[config.mk]
export PLATFORM = ihp-sg13g2
export DESIGN_NAME = falling_piece_controller
export DESIGN_NICKNAME = d
export VERILOG_FILES = /design/src/rtl/falling_piece_controller.sv
export SDC_FILE = /design/constraint.sdc
export NUM_CORES = 1
export LEC_CHECK = 0
export BUFFER_PORTS_ARGS = -buffer_cell sg13g2_buf_1
export CORE_MARGIN = 20
export CORE_UTILIZATION = 30
export DETAILED_ROUTE_END_ITERATION = 10
export PLACE_DENSITY = 0.54
export SETUP_SLACK_MARGIN = 0.2
export SYNTH_ARGS = -nofsm -noshare
export SYNTH_HDL_FRONTEND = slang
export SYNTH_SLANG_ARGS = --single-unit
[constraint.sdc]
create_clock -name i_clk -period 3.5 [get_ports i_clk]
set_input_delay 0.175 -clock i_clk [delete_from_list [all_inputs] [get_ports i_clk]]
set_output_delay 0.175 -clock i_clk [all_outputs]
set_load 0.02 [all_outputs]
[src/rtl/falling_piece_controller.sv]
// Falling-tetromino sequencer: origin/orientation/type registers, action arbitration, gravity, lock delay.
// Define LOCK_RESET_LIMIT_EN to cap the number of lock-timer resets per piece at LOCK_RESETS.
module falling_piece_controller #(
  parameter int GRAVITY_TICKS = 25_000_000,
  parameter int LOCK_TICKS = 12_500_000,
`ifdef LOCK_RESET_LIMIT_EN
  parameter int LOCK_RESETS = 15,
`endif
  parameter logic [4:0] SPAWN_ROW = 5'd0,
  parameter logic [4:0] SPAWN_COL = 5'd4
) (
  input  logic       i_clk,
  input  logic       i_rst_l,
  input  logic       i_spawn_valid,
  input  logic [2:0] i_spawn_type,
  output logic       o_spawn_ready,
  input  logic       i_rotate_R,
  input  logic       i_rotate_L,
  input  logic       i_move_R,
  input  logic       i_move_L,
  input  logic       i_soft_drop,
  input  logic       i_hard_drop,
  input  logic       i_rotate_R_valid,
  input  logic       i_rotate_L_valid,
  input  logic       i_move_R_valid,
  input  logic       i_move_L_valid,
  input  logic       i_soft_drop_valid,
  input  logic [4:0] i_rotate_R_row_kick,
  input  logic [4:0] i_rotate_R_col_kick,
  input  logic [4:0] i_rotate_L_row_kick,
  input  logic [4:0] i_rotate_L_col_kick,
  input  logic [4:0] i_hard_drop_row,
  output logic [4:0] o_falling_row,
  output logic [4:0] o_falling_col,
  output logic [1:0] o_falling_orientation,
  output logic [2:0] o_falling_type,
  output logic       o_falling_active,
  output logic [4:0] o_cand_rotate_R_row,
  output logic [4:0] o_cand_rotate_R_col,
  output logic [1:0] o_cand_rotate_R_orientation,
  output logic [4:0] o_cand_rotate_L_row,
  output logic [4:0] o_cand_rotate_L_col,
  output logic [1:0] o_cand_rotate_L_orientation,
  output logic [4:0] o_cand_move_R_row,
  output logic [4:0] o_cand_move_R_col,
  output logic [1:0] o_cand_move_R_orientation,
  output logic [4:0] o_cand_move_L_row,
  output logic [4:0] o_cand_move_L_col,
  output logic [1:0] o_cand_move_L_orientation,
  output logic [4:0] o_cand_soft_drop_row,
  output logic [4:0] o_cand_soft_drop_col,
  output logic [1:0] o_cand_soft_drop_orientation,
  output logic       o_lock_req,
  input  logic       i_lock_ack
);

  localparam int GW = (GRAVITY_TICKS > 1) ? $clog2(GRAVITY_TICKS) : 1;
  localparam int LW = (LOCK_TICKS > 1) ? $clog2(LOCK_TICKS) : 1;
  localparam logic [GW-1:0] GRAV_MAX = GW'(GRAVITY_TICKS - 1);
  localparam logic [LW-1:0] LOCK_MAX = LW'(LOCK_TICKS - 1);
  localparam logic [2:0] TYPE_BLANK = 3'd0;
  localparam logic [1:0] ORIENT_0 = 2'd0;

  typedef enum logic [1:0] {ST_IDLE, ST_FALLING, ST_LOCKING, ST_LOCK_OUT} state_t;

  state_t          r_state, w_state_next;
  logic [4:0]      r_row, w_row_next;
  logic [4:0]      r_col, w_col_next;
  logic [1:0]      r_ori, w_ori_next;
  logic [2:0]      r_type, w_type_next;
  logic [GW-1:0]   r_grav, w_grav_next;
  logic [LW-1:0]   r_lock, w_lock_next;
`ifdef LOCK_RESET_LIMIT_EN
  logic [3:0]      r_resets, w_resets_next;
`endif

  logic            w_mv_ok;
  logic [4:0]      w_mv_row;
  logic [4:0]      w_mv_col;
  logic [1:0]      w_mv_ori;
  logic            w_any_act;
  logic            w_sd_selected;
  logic            w_grav_exp;

  assign o_cand_rotate_R_row         = r_row;
  assign o_cand_rotate_R_col         = r_col;
  assign o_cand_rotate_R_orientation = r_ori + 2'd1;
  assign o_cand_rotate_L_row         = r_row;
  assign o_cand_rotate_L_col         = r_col;
  assign o_cand_rotate_L_orientation = r_ori - 2'd1;
  assign o_cand_move_R_row           = r_row;
  assign o_cand_move_R_col           = r_col + 5'd1;
  assign o_cand_move_R_orientation   = r_ori;
  assign o_cand_move_L_row           = r_row;
  assign o_cand_move_L_col           = r_col - 5'd1;
  assign o_cand_move_L_orientation   = r_ori;
  assign o_cand_soft_drop_row        = r_row + 5'd1;
  assign o_cand_soft_drop_col        = r_col;
  assign o_cand_soft_drop_orientation = r_ori;

  assign o_falling_row         = r_row;
  assign o_falling_col         = r_col;
  assign o_falling_orientation = r_ori;
  assign o_falling_type        = r_type;

  assign w_any_act = i_hard_drop | i_rotate_R | i_rotate_L | i_move_R | i_move_L | i_soft_drop;
  assign w_sd_selected = i_soft_drop & ~(i_hard_drop | i_rotate_R | i_rotate_L | i_move_R | i_move_L);
  assign w_grav_exp = (r_grav == GRAV_MAX);

  // Winning move/rotation (hard_drop masks all of them); only the winner's valid is consulted.
  always_comb begin
    w_mv_ok  = 1'b0;
    w_mv_row = r_row;
    w_mv_col = r_col;
    w_mv_ori = r_ori;
    if (i_hard_drop) begin
      w_mv_ok = 1'b0;
    end else if (i_rotate_R) begin
      if (i_rotate_R_valid) begin
        w_mv_ok  = 1'b1;
        w_mv_row = i_rotate_R_row_kick;
        w_mv_col = i_rotate_R_col_kick;
        w_mv_ori = o_cand_rotate_R_orientation;
      end
    end else if (i_rotate_L) begin
      if (i_rotate_L_valid) begin
        w_mv_ok  = 1'b1;
        w_mv_row = i_rotate_L_row_kick;
        w_mv_col = i_rotate_L_col_kick;
        w_mv_ori = o_cand_rotate_L_orientation;
      end
    end else if (i_move_R) begin
      if (i_move_R_valid) begin
        w_mv_ok  = 1'b1;
        w_mv_col = o_cand_move_R_col;
      end
    end else if (i_move_L) begin
      if (i_move_L_valid) begin
        w_mv_ok  = 1'b1;
        w_mv_col = o_cand_move_L_col;
      end
    end
  end

  always_ff @(posedge i_clk or negedge i_rst_l) begin
    if (!i_rst_l) begin
      r_state  <= ST_IDLE;
      r_row    <= SPAWN_ROW;
      r_col    <= SPAWN_COL;
      r_ori    <= ORIENT_0;
      r_type   <= TYPE_BLANK;
      r_grav   <= '0;
      r_lock   <= '0;
`ifdef LOCK_RESET_LIMIT_EN
      r_resets <= '0;
`endif
    end else begin
      r_state  <= w_state_next;
      r_row    <= w_row_next;
      r_col    <= w_col_next;
      r_ori    <= w_ori_next;
      r_type   <= w_type_next;
      r_grav   <= w_grav_next;
      r_lock   <= w_lock_next;
`ifdef LOCK_RESET_LIMIT_EN
      r_resets <= w_resets_next;
`endif
    end
  end

  always_comb begin
    w_state_next  = r_state;
    w_row_next    = r_row;
    w_col_next    = r_col;
    w_ori_next    = r_ori;
    w_type_next   = r_type;
    w_grav_next   = r_grav;
    w_lock_next   = r_lock;
`ifdef LOCK_RESET_LIMIT_EN
    w_resets_next = r_resets;
`endif
    case (r_state)
      ST_IDLE: begin
        if (i_spawn_valid) begin
          w_type_next   = i_spawn_type;
          w_row_next    = SPAWN_ROW;
          w_col_next    = SPAWN_COL;
          w_ori_next    = ORIENT_0;
          w_grav_next   = '0;
          w_lock_next   = '0;
`ifdef LOCK_RESET_LIMIT_EN
          w_resets_next = '0;
`endif
          w_state_next  = ST_FALLING;
        end
      end
      ST_FALLING: begin
        if (i_hard_drop) begin
          w_row_next   = i_hard_drop_row;
          w_state_next = ST_LOCK_OUT;
        end else if (w_sd_selected || (!w_any_act && w_grav_exp)) begin
          w_grav_next = '0;
          if (i_soft_drop_valid) begin
            w_row_next = o_cand_soft_drop_row;
          end else begin
            w_lock_next  = '0;
            w_state_next = ST_LOCKING;
          end
        end else begin
          w_row_next = w_mv_row;
          w_col_next = w_mv_col;
          w_ori_next = w_mv_ori;
          // A user action on the expiry cycle parks the counter so gravity fires next cycle.
          w_grav_next = w_grav_exp ? r_grav : r_grav + GW'(1);
        end
      end
      ST_LOCKING: begin
        if (i_hard_drop) begin
          w_row_next   = i_hard_drop_row;
          w_state_next = ST_LOCK_OUT;
        end else if (w_mv_ok) begin
          w_row_next = w_mv_row;
          w_col_next = w_mv_col;
          w_ori_next = w_mv_ori;
`ifdef LOCK_RESET_LIMIT_EN
          if (r_resets < 4'(LOCK_RESETS)) begin
            w_lock_next   = '0;
            w_resets_next = r_resets + 4'd1;
          end else if (r_lock == LOCK_MAX) begin
            w_state_next = ST_LOCK_OUT;
          end else begin
            w_lock_next = r_lock + LW'(1);
          end
`else
          w_lock_next = '0;
`endif
        end else if (i_soft_drop_valid) begin
          w_lock_next  = '0;
          w_state_next = ST_FALLING;
        end else if (r_lock == LOCK_MAX) begin
          w_state_next = ST_LOCK_OUT;
        end else begin
          w_lock_next = r_lock + LW'(1);
        end
      end
      ST_LOCK_OUT: begin
        if (i_lock_ack) begin
          w_state_next = ST_IDLE;
        end
      end
      default: w_state_next = ST_IDLE;
    endcase
  end

  always_comb begin
    o_spawn_ready    = 1'b0;
    o_falling_active = 1'b0;
    o_lock_req       = 1'b0;
    case (r_state)
      ST_IDLE:     o_spawn_ready = 1'b1;
      ST_FALLING:  o_falling_active = 1'b1;
      ST_LOCKING:  o_falling_active = 1'b1;
      ST_LOCK_OUT: o_lock_req = 1'b1;
      default:     o_spawn_ready = 1'b0;
    endcase
  end

endmodule

==> results of run 1 <==
## per-stage QoR
stage,instance area (um^2),hold slack [ns],utilization,power [mW]
floorplan,7990,0.272,-,2.12
CTS,9280,0.0705,0.359,3.38
detailed placement,8460,0.308,0.327,2.39
global route,9280,0.0720,0.359,3.53
finish,9280,0.0777,0.359,3.35
global placement,8460,0.302,0.327,2.38
## worst reg2reg max path, delay by kind of cell (launching register included)
kind                   cells  stage delay, ns
buffers and inverters      2            0.38
AOI/OAI and AO/OA          2            0.22
DFF                        1            0.21
and+or+nand+nor            5            1.12
## final timing paths
kind | startpoint | end | slack [ns] | cells past startpoint
max in group asynchronous | i_rst_l | o_falling_type[0]$_DFFE_PN0P_ | 2.41 | 5
min | i_spawn_type[1] | o_falling_type[1]$_DFFE_PN0P_ | 0.08 | 2
min in group asynchronous | i_rst_l | r_lock[12]$_DFFE_PN0P_ | 0.17 | 1
max | r_grav[11]$_DFFE_PN0P_ | r_lock[20]$_DFFE_PN0P_ | 1.45 | 9
max reg2reg | r_grav[11]$_DFFE_PN0P_ | r_lock[20]$_DFFE_PN0P_ | 1.45 | 9
min reg2reg | o_falling_type[1]$_DFFE_PN0P_ | o_falling_type[1]$_DFFE_PN0P_ | 0.32 | 1
## power groups by stage
stage	clock network (mW)	registers, mW	logic (mW)
final	0.976	1.26	1.12
after global routing	1.03	1.27	1.23
after CTS	0.995	1.26	1.13
after detailed placement	0	1.27	1.13
after global placement	0	1.26	1.12
after floorplan	0	1.29	0.831
## cell type report
| type | instances | area share |
|---|---|---|
| clock inverter | 14 | 0.00821 |
| timing repair buffer | 158 | 0.124 |
| inverter | 28 | 0.0166 |
| multi-input combinational | 371 | 0.423 |
| clock buffer | 17 | 0.0807 |
| sequential | 66 | 0.348 |
## cells in the mapped netlist (all sizes together) (15+ instances only)
library cell and count:
and2 20, nand4 15, a21oi 36, nand3 17, buf 74, xor2 22, nand2 41, nor2 55
inv 28, o21ai 33, dfrbpq 66, xnor2 19
## sequential cells by signal (all words and copies together) (netlist names)
name and count:
o_cand_move_L_row 5, o_falling_type 3, r_lock 24, r_grav 25, r_state 2, o_cand_rotate_L_col 5, o_cand_move_L_orientation 2
## kinds of logic after synthesis
| family | count (synthesis) | share of synthesized area |
|---|---|---|
| DFF | 66 | 0.405 |
| AOI/OAI and AO/OA | 99 | 0.127 |
| muxes | 13 | 0.0295 |
| xor gates and xnor gates | 41 | 0.0745 |
| and+or+nand+nor | 218 | 0.260 |
| buffers and inverters | 102 | 0.104 |
## metal layers
| metal | up-vias | part of all wire |
|---|---|---|
| Metal1 | 2074 | - |
| Metal2 | 1773 | 0.53 |
| Metal3 | 36 | 0.46 |
| Metal4 | 4 | 0.0066 |
| Metal5 | - | 0.00024 |
==> out/metrics.csv, run 1 <==
stage,metric,value,unit
global_routing,grt_busiest_layer,Metal2,
clocking,htree_levels,4,
floorplan,rows,42,
power,power_switching_share,0.329,
timing,worst-slew-pin-transition,0.404,ns
critical_path,critPathTopFamily,simple AND/OR/NAND/NOR gates,
layout,fin_nets,685,
synthesis,mappedNetlistArea,7990,um^2
route,vias,3887,
synthesis,ys.flop_type,dfrbpq_1,
route,dr.pass1.iters,4,
timing,fmax,0.488,GHz
floorplan,start_util,0.309,
power,peakVddDrop,0.00377,V
layout,seqCellArea,3230,um^2
layout,layout_commonest_cell,buf_1,
global_routing,grt_antenna_before_repair,0,
clocking,cts_setup_buffers,0,
global_routing,grt_max_degree,17,
critical_path,cp_cell_sequence,nand4_1 -> nor4_1 -> and4_1 -> a21o_2 -> buf_1 -> nand3_1 -> buf_1 -> or3_1 -> a21oi_1,
critical_path,worstPathArrival,2.21,ns
synthesis,synth_top_area_share,0.405,
layout,drive_gt1_frac,0.0535,
placement,dp_hpwl,13700,um
clocking,numCtsBuffers,17,
route,drc,0,
critical_path,worst_ep_required_time,3.66,ns
timing,relSlewSlack,0.839,
floorplan,tap_cells,0,
floorplan,coreArea,25800,um^2
power,power_frac_seq,0.376,
power,p_per_area,361,nW/um^2
critical_path,crit_top_cell,buf_1,
layout,areaGrowthSynthToFinish,16.2,%
route,wl_metal4,110,um
worst_hold_path,hold_path.class,in2reg,
timing,min_period,2.05,ns
synthesis,syn_area_per_cell,14.8,um^2
synthesis,synthCells,539,
flow_run,drv_cap,0,
critical_path,end_kind,flip-flop,
placement,pre_cts_ws,1.47,ns
outcome,status,finished with violations,
global_routing,use_metal3,0.0884,
timing,hold_viol_final,0,
timing,post-route-worst-setup-slack,1.45,ns
critical_path,path_class,reg2reg,
power,cellLeakagePower,1070,nW
critical_path,cp_slowest_cell,nand3_1,
power,internal_power,2.24,mW
route,routed_via_density,5.94,
timing,fin_skew,0.00468,ns
layout,diodes,0,
timing,rsz0062_at_grt,false,
power,p_switching,1.10,mW
synthesis,ys_ff_latch,66,
route,metal2_length,8860,um
clocking,clk_pin_slew,0.03,ns
route,ant_nets,0,
route,wl_metal3,7670,um
placement,gp_congestion,0.571,
synthesis,ys_seq_area_frac,0.405,
outcome,violations,fanout limit,
clocking,cts_root_buf,buf_8,
timing,drv_fanout,1,
floorplan,die_w,203,um
critical_path,startpoint_type,flip-flop,
clocking,cts_num_sinks,66,
timing,finalCritPeriodShare,0.585,
layout,fin_cells,654,
layout,num-fill-cells,1697,
global_routing,grt_pass1_wl,26400,um
synthesis,yosys.area.top_type,dfrbpq_1,
global_routing,grt_use_metal4,0,
global_routing,grt_usage,0.0542,
critical_path,cpPeakStageDelay,0.28,ns
clocking,ctsResizeCount,0,
placement,place_inst,623,
clocking,holdBufCountCts,0,
global_routing,grtUsagemetal2,0.133,
floorplan,die_y,203,um
placement,io_buffer_count,120,
synthesis,syn_nets,582,
floorplan,io_pins,121,
global_routing,overflow,0,
route,drt_first_iter_violations,141,
layout,multi_input_area,3920,um^2
synthesis,synth_area_leaders,"dfrbpq_1 40%, buf_1 4.9%, nor2_1 4.8%, xor2_1 4.0%, a21oi_1 3.7%",
critical_path,critPathMaxFanout,8,
timing,final.setup.tns,0,ns
global_routing,grt_pass1_vias,4080,
clocking,cts_buffer_depth,2,
clocking,cts_tree,built,
route,wirelength,16600,um
synthesis,synth_warnings,1,
route,wl_per_cell,25.5,um
floorplan,dieArea,41300,um^2
power,power_frac_comb,0.333,
synthesis,synth.distinct_cells,39,
critical_path,critPathBufInv,2,
layout,layout_common_cells,"158 x buf_1, 66 x dfrbpq_1, 53 x nor2_1",
power,clkPwrFrac,0.291,
timing,drv_slew,0,
timing,setup_viol,0,
clocking,clock_latency,0.29,ns
Note: power is estimated with default switching activity, not from simulation.
==> run 2, diff against run 1 <==
Clock period 3.5 ns to 2 ns, I/O delays scaled along.
==> out/metrics.csv, run 2 (synthesized netlist as in run 1, its figures left out) <==
stage,metric,value,unit,change
outcome,status,finished with violations,,
outcome,violations,fanout limit,,
floorplan,tap_cells,0,,unchanged
critical_path,startpoint_type,flip-flop,,
worst_hold_path,whs_path_depth,3,,+1
timing,relSlewSlack,0.873,,+0.0346
layout,largest_reg_flops,25,,unchanged
critical_path,worst_ep_required_time,2.16,ns,-1.50 ns
floorplan,dieArea,41300,um^2,unchanged
flow_run,drv_cap,0,,unchanged
route,wl_metal3,7720,um,+0.70%
critical_path,cp_slowest_cell,and4_1,,
critical_path,path_class,reg2reg,,
route,drt_first_iter_violations,173,,+23%
worst_hold_path,hold_path.class,in2reg,,
placement,dp_hpwl,13900,um,+1.5%
route,vias,3942,,+1.4%
layout,top_register,r_grav,,
route,ant_nets,0,,unchanged
power,p_per_area,624,nW/um^2,+73%
layout,fin_nets,694,,+1.3%
clocking,cts_num_sinks,66,,unchanged
timing,drv_fanout,1,,unchanged
timing,holdWs,0.0685,ns,-0.00925 ns
floorplan,die_y,203,um,unchanged
global_routing,grt_usage,0.0549,,+0.000723
timing,worst-slew-pin-transition,0.318,ns,-0.0867 ns
timing,final.setup.tns,0,ns,unchanged
placement,place_inst,622,,-0.16%
layout,layout_commonest_cell,buf_1,,
placement,io_buffer_count,120,,unchanged
layout,diodes,0,,unchanged
power,cellLeakagePower,1070,nW,-0.10%
route,metal2_length,9050,um,+2.1%
timing,hold_viol_final,0,,unchanged
layout,areaGrowthSynthToFinish,17.7,%,
power,peakVddDrop,0.00474,V,+26%
critical_path,reg2reg_depth,9,,unchanged
timing,setup_viol,0,,unchanged
clocking,cts_root_buf,buf_8,,
timing,finalCritPeriodShare,0.838,,+0.253
clocking,cts_tree,built,,
floorplan,rows,42,,unchanged
global_routing,grt_antenna_before_repair,0,,unchanged
route,wl_metal4,391,um,+260%
timing,min_period,1.68,ns,-0.372 ns
layout,postLayoutCellArea,9400,um^2,+1.3%
layout,drive_gt1_frac,0.0633,,+0.00983
floorplan,die_w,203,um,unchanged
global_routing,overflow,0,,unchanged
power,p_total,5.87,mW,+75%
clocking,numCtsBuffers,17,,unchanged
clocking,clk_pin_slew,0.03,ns,about the same
timing,drv_slew,0,,unchanged
critical_path,critPathMaxFanout,6,,-2
clocking,htree_levels,4,,unchanged
placement,place_area,8450,um^2,about the same
layout,fin_cells,663,,+1.4%
route,wirelength,17200,um,+3.1%
clocking,clock_latency,0.29,ns,about the same
placement,gp_congestion,0.573,,+0.37%
clocking,cts_buffer_depth,2,,unchanged
route,routed_via_density,5.95,,about the same
global_routing,grt_max_degree,17,,unchanged
critical_path,cp_cell_sequence,nand4_1 -> buf_4 -> nor4_1 -> and4_1 -> a21o_2 -> nand3_1 -> buf_1 -> or4_1 -> a21oi_1,,
route,drc,0,,unchanged
global_routing,grt_pass1_vias,4013,,-1.6%
layout,layout_common_cells,"158 x buf_1, 66 x dfrbpq_1, 53 x nor2_1",,
critical_path,cpPeakStageDelay,0.22,ns,-0.06 ns
critical_path,worstPathArrival,1.83,ns,-0.38 ns
route,wl_per_cell,25.9,um,+1.7%
timing,rsz0062_at_grt,true,,
layout,largest_registers,"r_grav: 25 flops, r_lock: 24 flops",,
global_routing,grt_pass1_wl,26600,um,+0.87%
route,dr.pass1.iters,4,,unchanged
floorplan,coreArea,25800,um^2,unchanged
timing,fin_skew,0.00563,ns,+0.000955 ns
critical_path,end_kind,flip-flop,,
floorplan,start_util,0.309,,unchanged
timing,fmax,0.596,GHz,+22%
floorplan,io_pins,121,,unchanged
-- run 2: layout make-up --
type,count,area (um^2)
clock buffers,17,749
clock inverters,14,76.2
fillers,1668,16400
inverters,28,154
multi-input cells,371,3940
flip-flops and latches,66,3230
repair buffers,167,1260
-- run 2: timing repair --
action | in CTS | in global routing
gates resized for setup | 0 | 3
endpoints found under the hold margin | 3 | 0
endpoints found under the setup margin | 8 | 31
hold buffers | 3 | 0
setup buffers | 1 | 6
pin swaps | 2 | 1
-- run 2: critical path, delay by kind of cell, from the launching register on --
family                 cells  cell delay, ns
AND/OR/NAND/NOR            5            0.83
flip-flops                 1            0.21
buffers and inverters      2            0.24
AO/OA/AOI/OAI              2            0.26
-- run 2: final timing paths --
kind                                                    start                                  to  slack, ns
min in group asynchronous                             i_rst_l               r_lock[7]$_DFFE_PN0P_       0.08
max in group asynchronous                             i_rst_l              r_grav[24]$_DFFE_PN0P_       1.32
worst max register to register         r_grav[11]$_DFFE_PN0P_              r_lock[23]$_DFFE_PN0P_       0.32
worst min register to register  o_falling_type[0]$_DFFE_PN0P_       o_falling_type[0]$_DFFE_PN0P_       0.32
worst max-delay path                   r_grav[11]$_DFFE_PN0P_              r_lock[23]$_DFFE_PN0P_       0.32
worst min-delay path                   i_rotate_R_col_kick[2]  o_cand_rotate_L_col[2]$_DFFE_PN1P_       0.07
-- run 2: power by group --
part | switching (mW) | internal [mW]
Combinational | 1.31 | 0.656
Clock | 0.487 | 1.22
Sequential | 0.132 | 2.07
Total | 1.93 | 3.94
-- run 2: metal layers --
| layer | global-route usage | up-vias | part of all wire |
|---|---|---|---|
| Metal4 | 0.00212 | 0 | 0.023 |
| Metal1 | - | 2096 | - |
| Metal5 | 0 | - | 0 |
| Metal3 | 0.0892 | 70 | 0.45 |
| Metal2 | 0.133 | 1776 | 0.53 |
-- run 2: through the flow --
step | util | worst slack [ns]
final | 0.364 | 0.324
after global routing | 0.364 | 0.186
after CTS | 0.361 | 0.208
after detailed placement | 0.327 | 0.188
after global placement | 0.327 | 0.265
after floorplan | - | 0.518
